<file path="src/rtl/i2s_clk_gen.sv">
// i2s_clk_gen: I2S bit clock / word select generator running in the clk_in domain.
// bclk half-period and bits-per-channel are programmable through a shadow
// register. Shadow contents are applied only at frame boundaries, or in IDLE.
// Optional free-running master clock output is enabled by defining the macro
// I2S_CLKGEN_MCLK_EN.
//
// state | meaning
// IDLE  | outputs parked low, pending config applied immediately
// RUN   | bclk/lrclk running, en high
// DRAIN | en dropped, clocks run on to the next frame boundary then stop
module i2s_clk_gen #(
  parameter int DIV_W     = 8,
  parameter int DEF_HALF  = 21,
  parameter int BITS_W    = 6,
  parameter int DEF_BITS  = 32
`ifdef I2S_CLKGEN_MCLK_EN
  ,
  parameter int MCLK_HALF = 1
`endif
) (
  input  logic              clk_in,
  input  logic              ar,
  input  logic              en,
  input  logic [DIV_W-1:0]  cfg_half,
  input  logic [BITS_W-1:0] cfg_bits,
  input  logic              cfg_load,
  output logic              bclk,
  output logic              lrclk,
  output logic              bclk_rise,
  output logic              bclk_fall,
  output logic              frame_start,
  output logic              busy,
  output logic              cfg_pending
`ifdef I2S_CLKGEN_MCLK_EN
  ,
  output logic              mclk
`endif
);

  typedef enum logic [1:0] {IDLE, RUN, DRAIN} state_t;

  state_t              state_q, state_d;
  logic [DIV_W-1:0]    div_cnt;
  logic [BITS_W-1:0]   bit_cnt;
  logic [DIV_W-1:0]    active_half, shadow_half;
  logic [BITS_W-1:0]   active_bits, shadow_bits;
  logic [BITS_W-1:0]   shadow_bits_clamped;
  logic                running, toggle, boundary, start, stop, apply;

  // Fewer than two bits per channel cannot form a frame, so clamp on apply.
  assign shadow_bits_clamped = (shadow_bits < BITS_W'(2)) ? BITS_W'(2) : shadow_bits;

  // FSM state register.
  always_ff @(posedge clk_in or negedge ar) begin
    if (!ar) state_q <= IDLE;
    else     state_q <= state_d;
  end

  // Next state plus the control decisions taken on this edge.
  always_comb begin
    state_d  = state_q;
    start    = 1'b0;
    stop     = 1'b0;
    apply    = 1'b0;
    running  = (state_q != IDLE);
    toggle   = running && (div_cnt >= active_half);
    boundary = toggle && bclk && lrclk && (bit_cnt == active_bits - BITS_W'(1));
    case (state_q)
      IDLE: begin
        apply = cfg_pending;
        if (en) begin
          start   = 1'b1;
          state_d = RUN;
        end
      end
      RUN, DRAIN: begin
        apply = boundary && cfg_pending;
        if (boundary && !en) begin
          stop    = 1'b1;
          state_d = IDLE;
        end else if (!en) begin
          state_d = DRAIN;
        end else begin
          state_d = RUN;
        end
      end
      default: state_d = IDLE;
    endcase
  end

  // Shadow/active configuration; a load coinciding with an apply stays pending.
  always_ff @(posedge clk_in or negedge ar) begin
    if (!ar) begin
      active_half <= DIV_W'(DEF_HALF);
      active_bits <= BITS_W'(DEF_BITS);
      shadow_half <= DIV_W'(DEF_HALF);
      shadow_bits <= BITS_W'(DEF_BITS);
      cfg_pending <= 1'b0;
    end else begin
      if (apply) begin
        active_half <= shadow_half;
        active_bits <= shadow_bits_clamped;
      end
      if (cfg_load) begin
        shadow_half <= cfg_half;
        shadow_bits <= cfg_bits;
        cfg_pending <= 1'b1;
      end else if (apply) begin
        cfg_pending <= 1'b0;
      end
    end
  end

  // Divider, bit counter, clocks and strobes.
  always_ff @(posedge clk_in or negedge ar) begin
    if (!ar) begin
      div_cnt     <= '0;
      bit_cnt     <= '0;
      bclk        <= 1'b0;
      lrclk       <= 1'b0;
      bclk_rise   <= 1'b0;
      bclk_fall   <= 1'b0;
      frame_start <= 1'b0;
      busy        <= 1'b0;
    end else begin
      bclk_rise   <= 1'b0;
      bclk_fall   <= 1'b0;
      frame_start <= 1'b0;
      if (start) begin
        busy        <= 1'b1;
        frame_start <= 1'b1;
        div_cnt     <= '0;
        bit_cnt     <= '0;
        bclk        <= 1'b0;
        lrclk       <= 1'b0;
      end else if (running) begin
        if (toggle) begin
          div_cnt   <= '0;
          bclk      <= ~bclk;
          bclk_rise <= ~bclk;
          bclk_fall <= bclk;
          if (bclk) begin
            if (bit_cnt == active_bits - BITS_W'(1)) begin
              bit_cnt <= '0;
              lrclk   <= ~lrclk;
            end else begin
              bit_cnt <= bit_cnt + BITS_W'(1);
            end
          end
        end else begin
          div_cnt <= div_cnt + DIV_W'(1);
        end
        if (stop) begin
          busy    <= 1'b0;
          bclk    <= 1'b0;
          lrclk   <= 1'b0;
          div_cnt <= '0;
          bit_cnt <= '0;
        end else if (boundary) begin
          frame_start <= 1'b1;
        end
      end
    end
  end

`ifdef I2S_CLKGEN_MCLK_EN
  localparam int MW = (MCLK_HALF < 1) ? 1 : $clog2(MCLK_HALF + 1);
  logic [MW-1:0] mclk_cnt;

  // Free-running master clock, independent of en and the FSM.
  always_ff @(posedge clk_in or negedge ar) begin
    if (!ar) begin
      mclk_cnt <= '0;
      mclk     <= 1'b0;
    end else if (mclk_cnt >= MW'(MCLK_HALF)) begin
      mclk_cnt <= '0;
      mclk     <= ~mclk;
    end else begin
      mclk_cnt <= mclk_cnt + MW'(1);
    end
  end
`endif

endmodule
</file>
<file path="config.mk">
export PLATFORM = ihp-sg13g2
export DESIGN_NAME = i2s_clk_gen
export DESIGN_NICKNAME = d
export VERILOG_FILES = /design/src/rtl/i2s_clk_gen.sv
export SDC_FILE = /design/constraint.sdc
export NUM_CORES = 1
export LEC_CHECK = 0
export BUFFER_PORTS_ARGS = -buffer_cell sg13g2_buf_2
export CORE_MARGIN = 25
export CORE_UTILIZATION = 63
export CTS_CLUSTER_DIAMETER = 30
export DETAILED_ROUTE_END_ITERATION = 16
export PLACE_DENSITY = 0.87
export SYNTH_ARGS = -nofsm -noshare
export SYNTH_HDL_FRONTEND = slang
export SYNTH_SLANG_ARGS = --single-unit
</file>
<file path="constraint.sdc">
create_clock -name clk_in -period 4.1 [get_ports clk_in]
set_clock_uncertainty 0.2 [all_clocks]
set_input_delay 0.615 -clock clk_in [delete_from_list [all_inputs] [get_ports clk_in]]
set_output_delay 0.615 -clock clk_in [all_outputs]
set_load 0.01 [all_outputs]
</file>
# After elaboration in Yosys (flattened, before gate mapping)
# Index checks and enable logic that the tools add are counted.
# word_totals
memories	0
romBits	0
inputBits	18
reg_bits	51
latchBits	0
ram_bits	0
out_inout_bits	7
# op_classes
n_mux	45
n_reduce_logical	20
bitwise_logic	2
n_div	0
magnitude_cmp	2
multipliers	0
n_eq_ne	4
shift	0
addsub	3
# op_table
cell	n
2-to-1 mux 6 bit	7
2-to-1 mux 8 bit	4
2-to-1 mux 1 bit	29
nonzero test 3 bit	3
adder 8 x 1 -> 8 bit (second input constant)	1
>= comparator 8 bit	1
nonzero test 2 bit	4
adder 6 x 1 -> 6 bit (second input constant)	1
equality test 6 bit	1
logical AND 1 bit	6
< comparator 6 x 2 -> 1 bit (second input constant)	1
2-to-1 mux 2 bit	3
subtractor 6 x 1 -> 6 bit (second input constant)	1
case mux 2 bit (2 select lines)	1
AND reduction 2 bit	2
AND reduction 4 bit	1
AND reduction 3 bit	1
equality test 2 x 1 -> 1 bit (second input constant)	1
equality test 2 bit (second input constant)	1
logical NOT 2 bit	1
inequality test 2 bit (second input constant)	1
NOT 1 bit	2
case mux 1 bit (2 select lines)	1
OR reduction 2 bit	1
logical NOT 1 bit	1

# Longest topological paths before layout
# Gate-level depths: netlist of run 1.
# logic_depth
ltp_word	11
depth_mapped	9

# Worst setup path after synthesis of run 1
# Ideal clock, no wire load.
# synth_timing
kind	flip-flop to flip-flop
startpoint	reg active_bits[1]
endpoint	reg active_bits[0]
synth_period_minus_slack_ns	1.682
n_path_buf	2
path_stages_with_launch	10
arrival_ns	1.360
slack_ns	2.418
setup_time_ns	0.122
cell_sequence	dfrbpq_1 or4_1 nor4_2 a221oi_1 nor4_1 nand3b_1 a22oi_1 buf_4 buf_16 mux2_1
# synth_via
elab_chain_cells	5
# synth_rtl
element	line_no	source
from (decl)	46	logic [BITS_W-1:0] active_bits, shadow_bits;
from (signal assigned)	95	active_bits <= BITS_W'(DEF_BITS);
from (signal assigned)	102	active_bits <= shadow_bits_clamped;
subtractor 6 x 1 -> 6 bit	67	boundary = toggle && bclk && lrclk && (bit_cnt == active_bits - BITS_W'(1));
equality test 6 bit	67	
logical AND 1 bit	67	
logical AND 1 bit	77	apply = boundary && cfg_pending;
case mux 1 bit (2 select lines)	68	case (state_q)
# No other way between the ends.
# A chain may end at the register's enable or synchronous reset.

# Worst setup path after layout of run 1
# layout_timing
startpoint	reg active_bits[1]
endpoint	reg active_half[6]
# layout_via
elab_chain_cells	5
# layout_rtl
element	line_no	source
subtractor 6 x 1 -> 6 bit	67	
equality test 6 bit	67	
logical AND 1 bit	67	
logical AND 1 bit	77	
case mux 1 bit (2 select lines)	68	
to (signal assigned)	94	active_half <= DIV_W'(DEF_HALF);
to (signal assigned)	101	active_half <= shadow_half;
to (decl)	45	logic [DIV_W-1:0] active_half, shadow_half;
# No other way between the ends.

==> results.sh, run 1 <==
export IMPL_fanout_violations=0
export IMPL_swShare=0.200
export IMPL_cts_root_buf="buf_4"
export IMPL_first_iter_violations=138
export IMPL_leakage_nw=160
export IMPL_yosysTopAreaCell="dfrbpq_1"
export IMPL_synthToLayoutAreaGrowth_pct=7.99
export IMPL_min_period_ps=2180
export IMPL_setup_tns_ps=0
export IMPL_rows=22
export IMPL_power_frac_comb=0.151
export IMPL_drcViolationCount=0
export IMPL_clk_latency_ps=240
export IMPL_vias_per_cell=6.34
export IMPL_tightestPinTransition_ps=388
export IMPL_yosysWarnings=1
export IMPL_antenna_found_initial=0
export IMPL_worstPathRequired_ps=4020
export IMPL_p_int_uw=947
export IMPL_cp_data_arrival_time_ps=2100
export IMPL_syn_nets=252
export IMPL_htree_levels=3
export IMPL_dp_slack_ps=1930
export IMPL_worstSetupPathType="reg -> reg"
export IMPL_min_path_type="reg -> reg"
export IMPL_cts_setup_buffers=0
export IMPL_fin_nets=292
export IMPL_cts_buffer_depth=2
export IMPL_setup_viol=0
export IMPL_num_io_pins=25
export IMPL_hold_end="div_cnt[0]"
export IMPL_rsz0062_at_grt="false"
export IMPL_peakVddDrop_mv=3.40
export IMPL_ys_seq_area_frac=0.547
export IMPL_fin_crit_sh=0.531
export IMPL_post_dp_cell_area_um2=4770
export IMPL_gp_congestion=0.484
export IMPL_r2r_end="active_half[6]"
export IMPL_cp_end_kind="register"
export IMPL_finalInstanceArea_um2=4930
export IMPL_drtPass1Iterations=4
export IMPL_p_per_area_nw_per_um2=240
export IMPL_drive_gt1_frac=0.152
export IMPL_initial_core_util=0.650
export IMPL_antennaDiodeCount=0
export IMPL_path_clk_slew_ps=50
export IMPL_ys_ff_latch=51
export IMPL_holdPathStages=2
export IMPL_hp_start="div_cnt[0]"
export IMPL_die_w_um=135
export IMPL_fin_ws_ps=1920
export IMPL_ctsHoldBuffers=0
export IMPL_dp_hpwl_mm=5.19
export IMPL_clock_sinks=51
export IMPL_post_cts_resized=0
export IMPL_nWellTaps=0
export IMPL_grt_usage=0.0556
export IMPL_synth_distinct_cells=33
export IMPL_cts_made_buffers=9
export IMPL_n_fill_cell=319
export IMPL_io_buffers=24
export IMPL_syn_inst=234
export IMPL_rr_worst_depth=8
export IMPL_vias=1756
export IMPL_switchingPower_uw=237
export IMPL_grt_ovfl_total=0
export IMPL_grt_first_pass_wirelength_mm=11.2
export IMPL_seqPwrFrac=0.689
export IMPL_synth_top_area_share=0.547
export IMPL_postSynthAreaPerCell_um2=19.5
export IMPL_fin_hold_ws_ps=113
export IMPL_die_y_um=135
export IMPL_wl_mm=6.77
export IMPL_cap_viol_max_count=0
export IMPL_cp_start_kind="register"
export IMPL_max_slew_margin=0.845
export IMPL_syn_area_um2=4570
export IMPL_clock_power_share=0.160
export IMPL_slew_violations=0
export IMPL_ant_nets=0
export IMPL_cts_tree="done"
export IMPL_synthTopCellsByArea="dfrbpq_1 (55%), mux2_1 (9.5%), a21oi_1 (3.4%)"
export IMPL_run_status="complete, no violations"
export IMPL_grt_pass1_vias=1818
export IMPL_ff2ff_setup_slack_ps=1920
export IMPL_hold_viol=0
export IMPL_grt_start_max_net_pins=9
export IMPL_worstReg2RegStart="active_bits[1]"
export IMPL_fmax_mhz=460
export IMPL_core_region_area_um2=7030
export IMPL_die_area_um2=18300
export IMPL_critical_path_max_fanout=8
export IMPL_routedWlPerCell_um=24.5
==> critical path: stages, from the launching register on <==
cell and delay, ps:
dfrbpq_1 240, nor4_2 190, xnor2_1 120, a221oi_1 160, nor4_1 200, nand3b_1 120
a22oi_1 340, buf_1 280, mux2_1 210
==> how the worst max path moves through the flow <==
stage / from / end / slack [ps] / cells past startpoint
after floorplan: active_bits[1] / active_bits[0] / 2420 / 9
after global placement: active_bits[1] / active_half[1] / 1960 / 8
after detailed placement: active_bits[0] / active_half[6] / 1930 / 8
after CTS: active_bits[1] / active_half[6] / 1910 / 8
after global routing: active_bits[1] / active_half[6] / 1730 / 8
final: active_bits[1] / active_half[6] / 1920 / 8
==> metrics by stage <==
step | power (mW) | utilization | std cells
after floorplan | 0.956 | - | 234
after global placement | 0.992 | 0.679 | 263
after detailed placement | 1.00 | 0.679 | 263
after CTS | 1.19 | 0.702 | 277
after global routing | 1.24 | 0.702 | 277
final | 1.18 | 0.702 | 277
==> sequential cells by signal (all words and copies together) (netlist names), 2 cells and up <==
name	cells
div_cnt	8
state_q	2
bit_cnt	6
active_bits	6
shadow_half	8
shadow_bits	6
active_half	8
==> cells by family (layout without fill, tap and decap cells) <==
kind of cell	count (synthesis)	in the layout	share of synthesized area
buffers and inverters	18	61	0.0342
DFF	51	51	0.547
AOI/OAI and AO/OA	37	37	0.0815
muxes	28	28	0.113
and+or+nand+nor	85	85	0.176
xor gates and xnor gates	15	15	0.0477
==> final cells by class <==
type | count | area [um^2] | share of cell area
Sequential cell | 51 | 2500 | 0.507
Multi-Input combinational cell | 165 | 1910 | 0.388
Timing Repair Buffer | 35 | 298 | 0.0604
Clock buffer | 9 | 131 | 0.0265
Inverter | 12 | 65.3 | 0.0132
Clock inverter | 5 | 27.2 | 0.00552
==> per-layer routing <==
| metal | vias up | wire length, um | GRT usage | share of wire |
|---|---|---|---|---|
| Metal3 | 55 | 3080 | 0.0867 | 0.46 |
| Metal1 | 945 | - | - | - |
| Metal5 | - | 11 | 0 | 0.0016 |
| Metal4 | 7 | 287 | 0.00386 | 0.042 |
| Metal2 | 749 | 3390 | 0.138 | 0.50 |
==> power by group through the flow <==
stage	clock network [mW]	logic [mW]	registers, mW
floorplan	0	0.145	0.811
global placement	0	0.171	0.821
detailed placement	0	0.177	0.825
CTS	0.195	0.179	0.817
global route	0.214	0.198	0.824
finish	0.189	0.179	0.816
==> cell usage in the layout (no fill, tap or decap), types with 4 or more instances in the layout <==
| cell type | instances |
|---|---|
| nor2_1 | 20 |
| mux2_1 | 24 |
| inv_1 | 17 |
| a21oi_1 | 17 |
| nand2b_1 | 8 |
| dfrbpq_1 | 51 |
| buf_1 | 11 |
| mux2_2 | 4 |
| nor2b_1 | 9 |
| nand4_1 | 4 |
| and2_1 | 5 |
| nand2_1 | 11 |
| nor4_1 | 4 |
| a221oi_1 | 4 |
| o21ai_1 | 12 |
| xnor2_1 | 8 |
| xor2_1 | 7 |
| nand3_1 | 6 |
| buf_4 | 9 |
| nor3_1 | 4 |
| buf_2 | 24 |
==> cells in the mapped netlist (all sizes together) <==
master and n:
nor2b 9, a21oi 18, nand4 4, or4 1
xnor2 8, mux2 28, nor3 4, nand2 11
nand3b 2, a221oi 4, buf 6, a22oi 1
nand3 6, and3 1, inv 12, dfrbpq 51
o21ai 12, a21o 2, and2 5, or3 4
nand2b 8, or2 2, nor4 7, nor2 20
and4 1, xor2 7
(Power assumes the default switching activity.)
==> inputs of run 2 (changes only) <==
--- a/config.mk
+++ b/config.mk
@@ -7,10 +7,10 @@
 export LEC_CHECK = 0
 export BUFFER_PORTS_ARGS = -buffer_cell sg13g2_buf_2
 export CORE_MARGIN = 25
-export CORE_UTILIZATION = 63
+export CORE_UTILIZATION = 53
 export CTS_CLUSTER_DIAMETER = 30
 export DETAILED_ROUTE_END_ITERATION = 16
-export PLACE_DENSITY = 0.87
+export PLACE_DENSITY = 0.78
 export SYNTH_ARGS = -nofsm -noshare
 export SYNTH_HDL_FRONTEND = slang
 export SYNTH_SLANG_ARGS = --single-unit
==> constraint.sdc (replaced) <==
create_clock -name clk_in -period 2 [get_ports clk_in]
set_clock_uncertainty 0.2 [all_clocks]
set_input_delay 0.3 -clock clk_in [delete_from_list [all_inputs] [get_ports clk_in]]
set_output_delay 0.3 -clock clk_in [all_outputs]
set_load 0.01 [all_outputs]
==> run 2 against run 1 <==
Effect of this change: count of clock-buffer cells in the layout stayed put; critical path depth did not move; via count decreased by 2.3%; cell count grew 1.4%; core utilization down 11 points; sequential power up 100%; combinational power increased by 110%; non-clock buffer count increased by 4; sequential share of layout area decreased by 0.43 points; routed wire length decreased by 4.1%; largest power group unchanged.
==> results.sh, run 2 (synthesized netlist as in run 1, its figures left out) <==
export IMPL_cp_start_kind="register"
export IMPL_r2r_end="active_bits[3]"
export IMPL_hp_start="en"
export IMPL_layout_common_cells="dfrbpq_1 (51), buf_2 (26), mux2_1 (24), nor2_1 (20)"
export IMPL_fin_crit_sh=0.938
export IMPL_rows=24
export IMPL_hold_end="state_q[1]"
export IMPL_critical_path_max_fanout=6
export IMPL_max_slew_margin=0.832
export IMPL_grt_start_max_net_pins=9
export IMPL_first_iter_violations=109
export IMPL_worstReg2RegStart="active_bits[1]"
export IMPL_drive_gt1_frac=0.157
export IMPL_n_fill_cell=427
export IMPL_cp_end_kind="register"
export IMPL_final_common_cell="dfrbpq_1"
export IMPL_num_io_pins=25
export IMPL_die_y_um=143
export IMPL_fin_nets=296
export IMPL_ff2ff_setup_slack_ps=120
export IMPL_die_w_um=143
export IMPL_leakage_nw=240
export IMPL_cts_buffer_depth=2
export IMPL_cts_made_buffers=9
export IMPL_holdPathStages=2
export IMPL_cap_viol_max_count=0
export IMPL_min_period_ps=1880
export IMPL_cts_setup_buffers=0
export IMPL_vias_per_cell=6.11
export IMPL_dp_hpwl_mm=5.14
export IMPL_hold_viol=0
export IMPL_dp_slack_ps=79.2
export IMPL_nWellTaps=0
export IMPL_tightestPinTransition_ps=420
export IMPL_io_buffers=24
export IMPL_grt_usage=0.0478
export IMPL_fanout_violations=0
export IMPL_rsz0062_at_grt="false"
export IMPL_cts_tree="done"
export IMPL_antenna_found_initial=0
export IMPL_run_status="complete, no violations"
export IMPL_synthToLayoutAreaGrowth_pct=8.90
export IMPL_peakVddDrop_mv=4.78
export IMPL_clk_latency_ps=230
export IMPL_antennaDiodeCount=0
export IMPL_min_path_type="in -> reg"
export IMPL_die_area_um2=20400
export IMPL_vias=1716
export IMPL_clock_sinks=51
export IMPL_cp_data_arrival_time_ps=1800
export IMPL_grt_pass1_vias=1783
export IMPL_ant_nets=0
export IMPL_p_per_area_nw_per_um2=486
export IMPL_grt_ovfl_total=0
export IMPL_worstPathRequired_ps=1920
export IMPL_setup_tns_ps=0
export IMPL_htree_levels=3
export IMPL_fin_ws_ps=123
export IMPL_wl_mm=6.50
export IMPL_cts_root_buf="buf_4"
export IMPL_post_route_util=0.595
export IMPL_worstSetupPathType="reg -> reg"
export IMPL_drtPass1Iterations=4
export IMPL_drcViolationCount=0
export IMPL_gp_congestion=0.503
export IMPL_setup_viol=0
export IMPL_path_clk_slew_ps=50
export IMPL_routedWlPerCell_um=23.1
export IMPL_fmax_mhz=533
export IMPL_rr_worst_depth=8
export IMPL_initial_core_util=0.546
export IMPL_slew_violations=0
export IMPL_reg_top3="active_half (8), div_cnt (8), shadow_half (8)"
export IMPL_core_region_area_um2=8360
export IMPL_grt_first_pass_wirelength_mm=10.6
[run 2: changes by cell type in the layout (fill, tap and decap cells not counted), sizes merged]
cell and delta:
buf +3, dlygate4sd3 +1
[run 2: area by class of cell]
class                   count  area, um^2  share of cell area
clock buffers               9         131              0.0263
clock inverters             5        27.2             0.00547
inverters                  12        65.3              0.0131
multi-input cells         165        1910               0.384
flip-flops and latches     51        2500               0.503
repair buffers             39         339              0.0682
[run 2: worst max path at each step]
stage                        start        endpoint  cells past startpoint
floorplan           active_bits[1]  active_bits[0]                      9
global placement    active_bits[1]  active_half[2]                      8
detailed placement  active_bits[1]  active_half[1]                      8
CTS                 active_bits[1]  active_half[1]                      8
global route        active_bits[1]  active_half[1]                      8
finish              active_bits[1]  active_bits[3]                      8
[run 2: worst max-delay path: stages, from the launching register on]
cell and delay [ps]:
dfrbpq_1 230, or4_1 230, nor4_2 120, a221oi_1 110, nor4_1 230, nand3b_1 140, a22oi_1 150, buf_2 170
mux2_2 200
[run 2: layer usage]
layer	up-vias	global-route usage	part of all wire	wire length, um
Metal1	951	-	-	-
Metal2	741	0.114	0.49	3200
Metal3	24	0.0799	0.48	3150
Metal4	0	0.000696	0.023	147
Metal5	-	0	0	0
[run 2: where the power goes]
| part | switching (mW) | internal [mW] |
|---|---|---|
| clock | 0.207 | 0.173 |
| combinational | 0.168 | 0.200 |
| sequential | 0.0955 | 1.57 |
[run 2: timing repair]
action                                  4_1_cts  5_1_grt
resized for setup                             0        2
hold buffers                                  1        0
endpoints found under the setup margin        0       14
endpoints found under the hold margin         1        0
[run 2: per-stage QoR]
| stage | hold slack [ps] | instances | cell area (um^2) | total power [mW] |
|---|---|---|---|---|
| global placement | 88.4 | 266 | 4790 | 2.03 |
| floorplan | 69.6 | 234 | 4570 | 1.96 |
| CTS | 29.2 | 281 | 4970 | 2.43 |
| detailed placement | 94.7 | 266 | 4790 | 2.05 |
| finish | 47.1 | 281 | 4970 | 2.42 |
| global route | 29.5 | 281 | 4970 | 2.53 |
==> inputs of run 3 (changes only) <==
--- a/config.mk
+++ b/config.mk
@@ -10,7 +10,7 @@
 export CORE_UTILIZATION = 53
 export CTS_CLUSTER_DIAMETER = 30
 export DETAILED_ROUTE_END_ITERATION = 16
-export PLACE_DENSITY = 0.78
+export PLACE_DENSITY_LB_ADDON = 0.05
 export SYNTH_ARGS = -nofsm -noshare
 export SYNTH_HDL_FRONTEND = slang
 export SYNTH_SLANG_ARGS = --single-unit
==> run 3 against run 2 <==
Effect of this change: sequential cell count did not move; critical path depth did not move; final area rose by 0.47%; largest power group unchanged.
==> results.sh, run 3 (synthesized netlist as in run 1, its figures left out) <==
export IMPL_run_status="complete, no violations"
export IMPL_vias=1681
export IMPL_busiest_layer="Metal2"
export IMPL_first_iter_violations=66
export IMPL_worstPathCellList="or4_1, nor4_2, a221oi_1, nor4_2, nand4_1, a22oi_1, buf_2, mux2_1"
export IMPL_cts_tree="done"
export IMPL_grt_start_max_net_pins=9
export IMPL_grt_pass1_vias=1851
export IMPL_setup_tns_ps=0
export IMPL_fin_ws_ps=180
export IMPL_dp_cells=269
export IMPL_die_area_um2=20400
export IMPL_cp_slowest_cell="dfrbpq_1"
export IMPL_core_region_area_um2=8360
export IMPL_die_y_um=143
export IMPL_fin_nets=299
export IMPL_critical_path_max_fanout=8
export IMPL_cts_buffer_depth=2
export IMPL_drive_gt1_frac=0.158
export IMPL_cap_viol_max_count=0
export IMPL_leakage_nw=236
export IMPL_htree_levels=3
export IMPL_fmax_mhz=549
export IMPL_max_stage_delay_ps=230
export IMPL_antennaDiodeCount=0
export IMPL_setup_viol=0
export IMPL_cts_root_buf="buf_4"
export IMPL_clock_sinks=51
export IMPL_grtUsagemetal2=0.106
export IMPL_cp_end_kind="register"
export IMPL_min_period_ps=1820
export IMPL_drtPass1Iterations=4
export IMPL_path_clk_slew_ps=50
export IMPL_crit_family="simple AND/OR/NAND/NOR gates"
export IMPL_wl_mm=6.52
export IMPL_drcViolationCount=0
export IMPL_synthToLayoutAreaGrowth_pct=9.42
export IMPL_power_mw=2.42
export IMPL_num_io_pins=25
export IMPL_grt_usage=0.0490
export IMPL_worstSetupPathType="reg -> reg"
export IMPL_cts_made_buffers=9
export IMPL_cts_setup_buffers=0
export IMPL_clk_latency_ps=230
export IMPL_io_buffers=24
export IMPL_nWellTaps=0
export IMPL_instances_no_fill=284
export IMPL_cp_data_arrival_time_ps=1740
export IMPL_final_common_cell="dfrbpq_1"
export IMPL_rows=24
export IMPL_routedWlPerCell_um=23.0
export IMPL_ant_nets=0
export IMPL_grt_ovfl_total=0
export IMPL_dp_hpwl_mm=5.12
export IMPL_metal4_usage=0.000232
export IMPL_peakVddDrop_mv=3.59
export IMPL_initial_core_util=0.546
export IMPL_cpMostUsedCell="nor4_2"
export IMPL_grt_util_metal3=0.0909
export IMPL_fin_crit_sh=0.910
export IMPL_min_path_type="in -> reg"
export IMPL_fanout_violations=0
export IMPL_critPathBufInv=1
export IMPL_tightestPinTransition_ps=434
export IMPL_grt_first_pass_wirelength_mm=10.9
export IMPL_gp_congestion=0.505
export IMPL_reg_top3="active_half (8), div_cnt (8), shadow_half (8)"
export IMPL_die_w_um=143
export IMPL_hold_viol=0
export IMPL_antenna_found_initial=0
export IMPL_worstPathRequired_ps=1920
export IMPL_rsz0062_at_grt="false"
export IMPL_p_per_area_nw_per_um2=485
export IMPL_cp_start_kind="register"
export IMPL_slew_violations=0
export IMPL_dp_slack_ps=107
export IMPL_max_slew_margin=0.827
export IMPL_vias_per_cell=5.92
export IMPL_layout_common_cells="dfrbpq_1 (51), buf_2 (27), mux2_1 (24), nor2_1 (20)"
## run 3: changes by cell type in the layout (fill, tap and decap cells not counted), sizes merged
cell,previous run,this run
buf,47,50
## run 3: timing repair
action	in CTS	in global routing
endpoints found under the hold margin	1	0
endpoints found under the setup margin	0	14
hold buffers	1	0
gates resized for setup	0	2
## run 3: worst reg2reg max path, delay by kind of cell, from the launching register on
kind                   cells  stage delay (ps)
DFF                        1              230
AOI/OAI and AO/OA          2              250
and+or+nand+nor            4              670
muxes                      1              180
buffers and inverters      1              180
## run 3: worst paths after layout
check | endpoint | cells after the start | start | slack [ps]
worst min-delay path | state_q[1] | 2 | en | 40
worst min register to register | div_cnt[0] | 2 | div_cnt[0] | 110
min in group asynchronous | div_cnt[3] | 1 | ar | 90
max in group asynchronous | bclk_rise | 3 | ar | 1060
worst max-delay path | active_half[2] | 8 | active_bits[1] | 180
worst max register to register | active_half[2] | 8 | active_bits[1] | 180
## run 3: metal layers
metal,share of wire,wire length (um)
Metal5,0.0032,21
Metal4,0.013,83
Metal3,0.53,3450
Metal2,0.45,2960
## run 3: power breakdown
part	switching [mW]	internal (mW)
Sequential	0.0922	1.57
Clock	0.216	0.173
Combinational	0.166	0.202
## run 3: through the flow
stage                     hold WS [ps]  instance area (um^2)   util
after global placement            93.2                  4820  0.576
after CTS                         28.2                  4990  0.597
after floorplan                   69.6                  4570      -
after global routing              21.6                  5000  0.597
final                             40.4                  5000  0.597
after detailed placement          98.3                  4820  0.576
## run 3: final cells by class
class | count | area (um^2)
clock inverter | 5 | 27.2
inverter | 12 | 65.3
sequential | 51 | 2500
clock buffer | 9 | 131
fill | 424 | 3370
timing repair buffer | 42 | 363
multi-input combinational | 165 | 1910
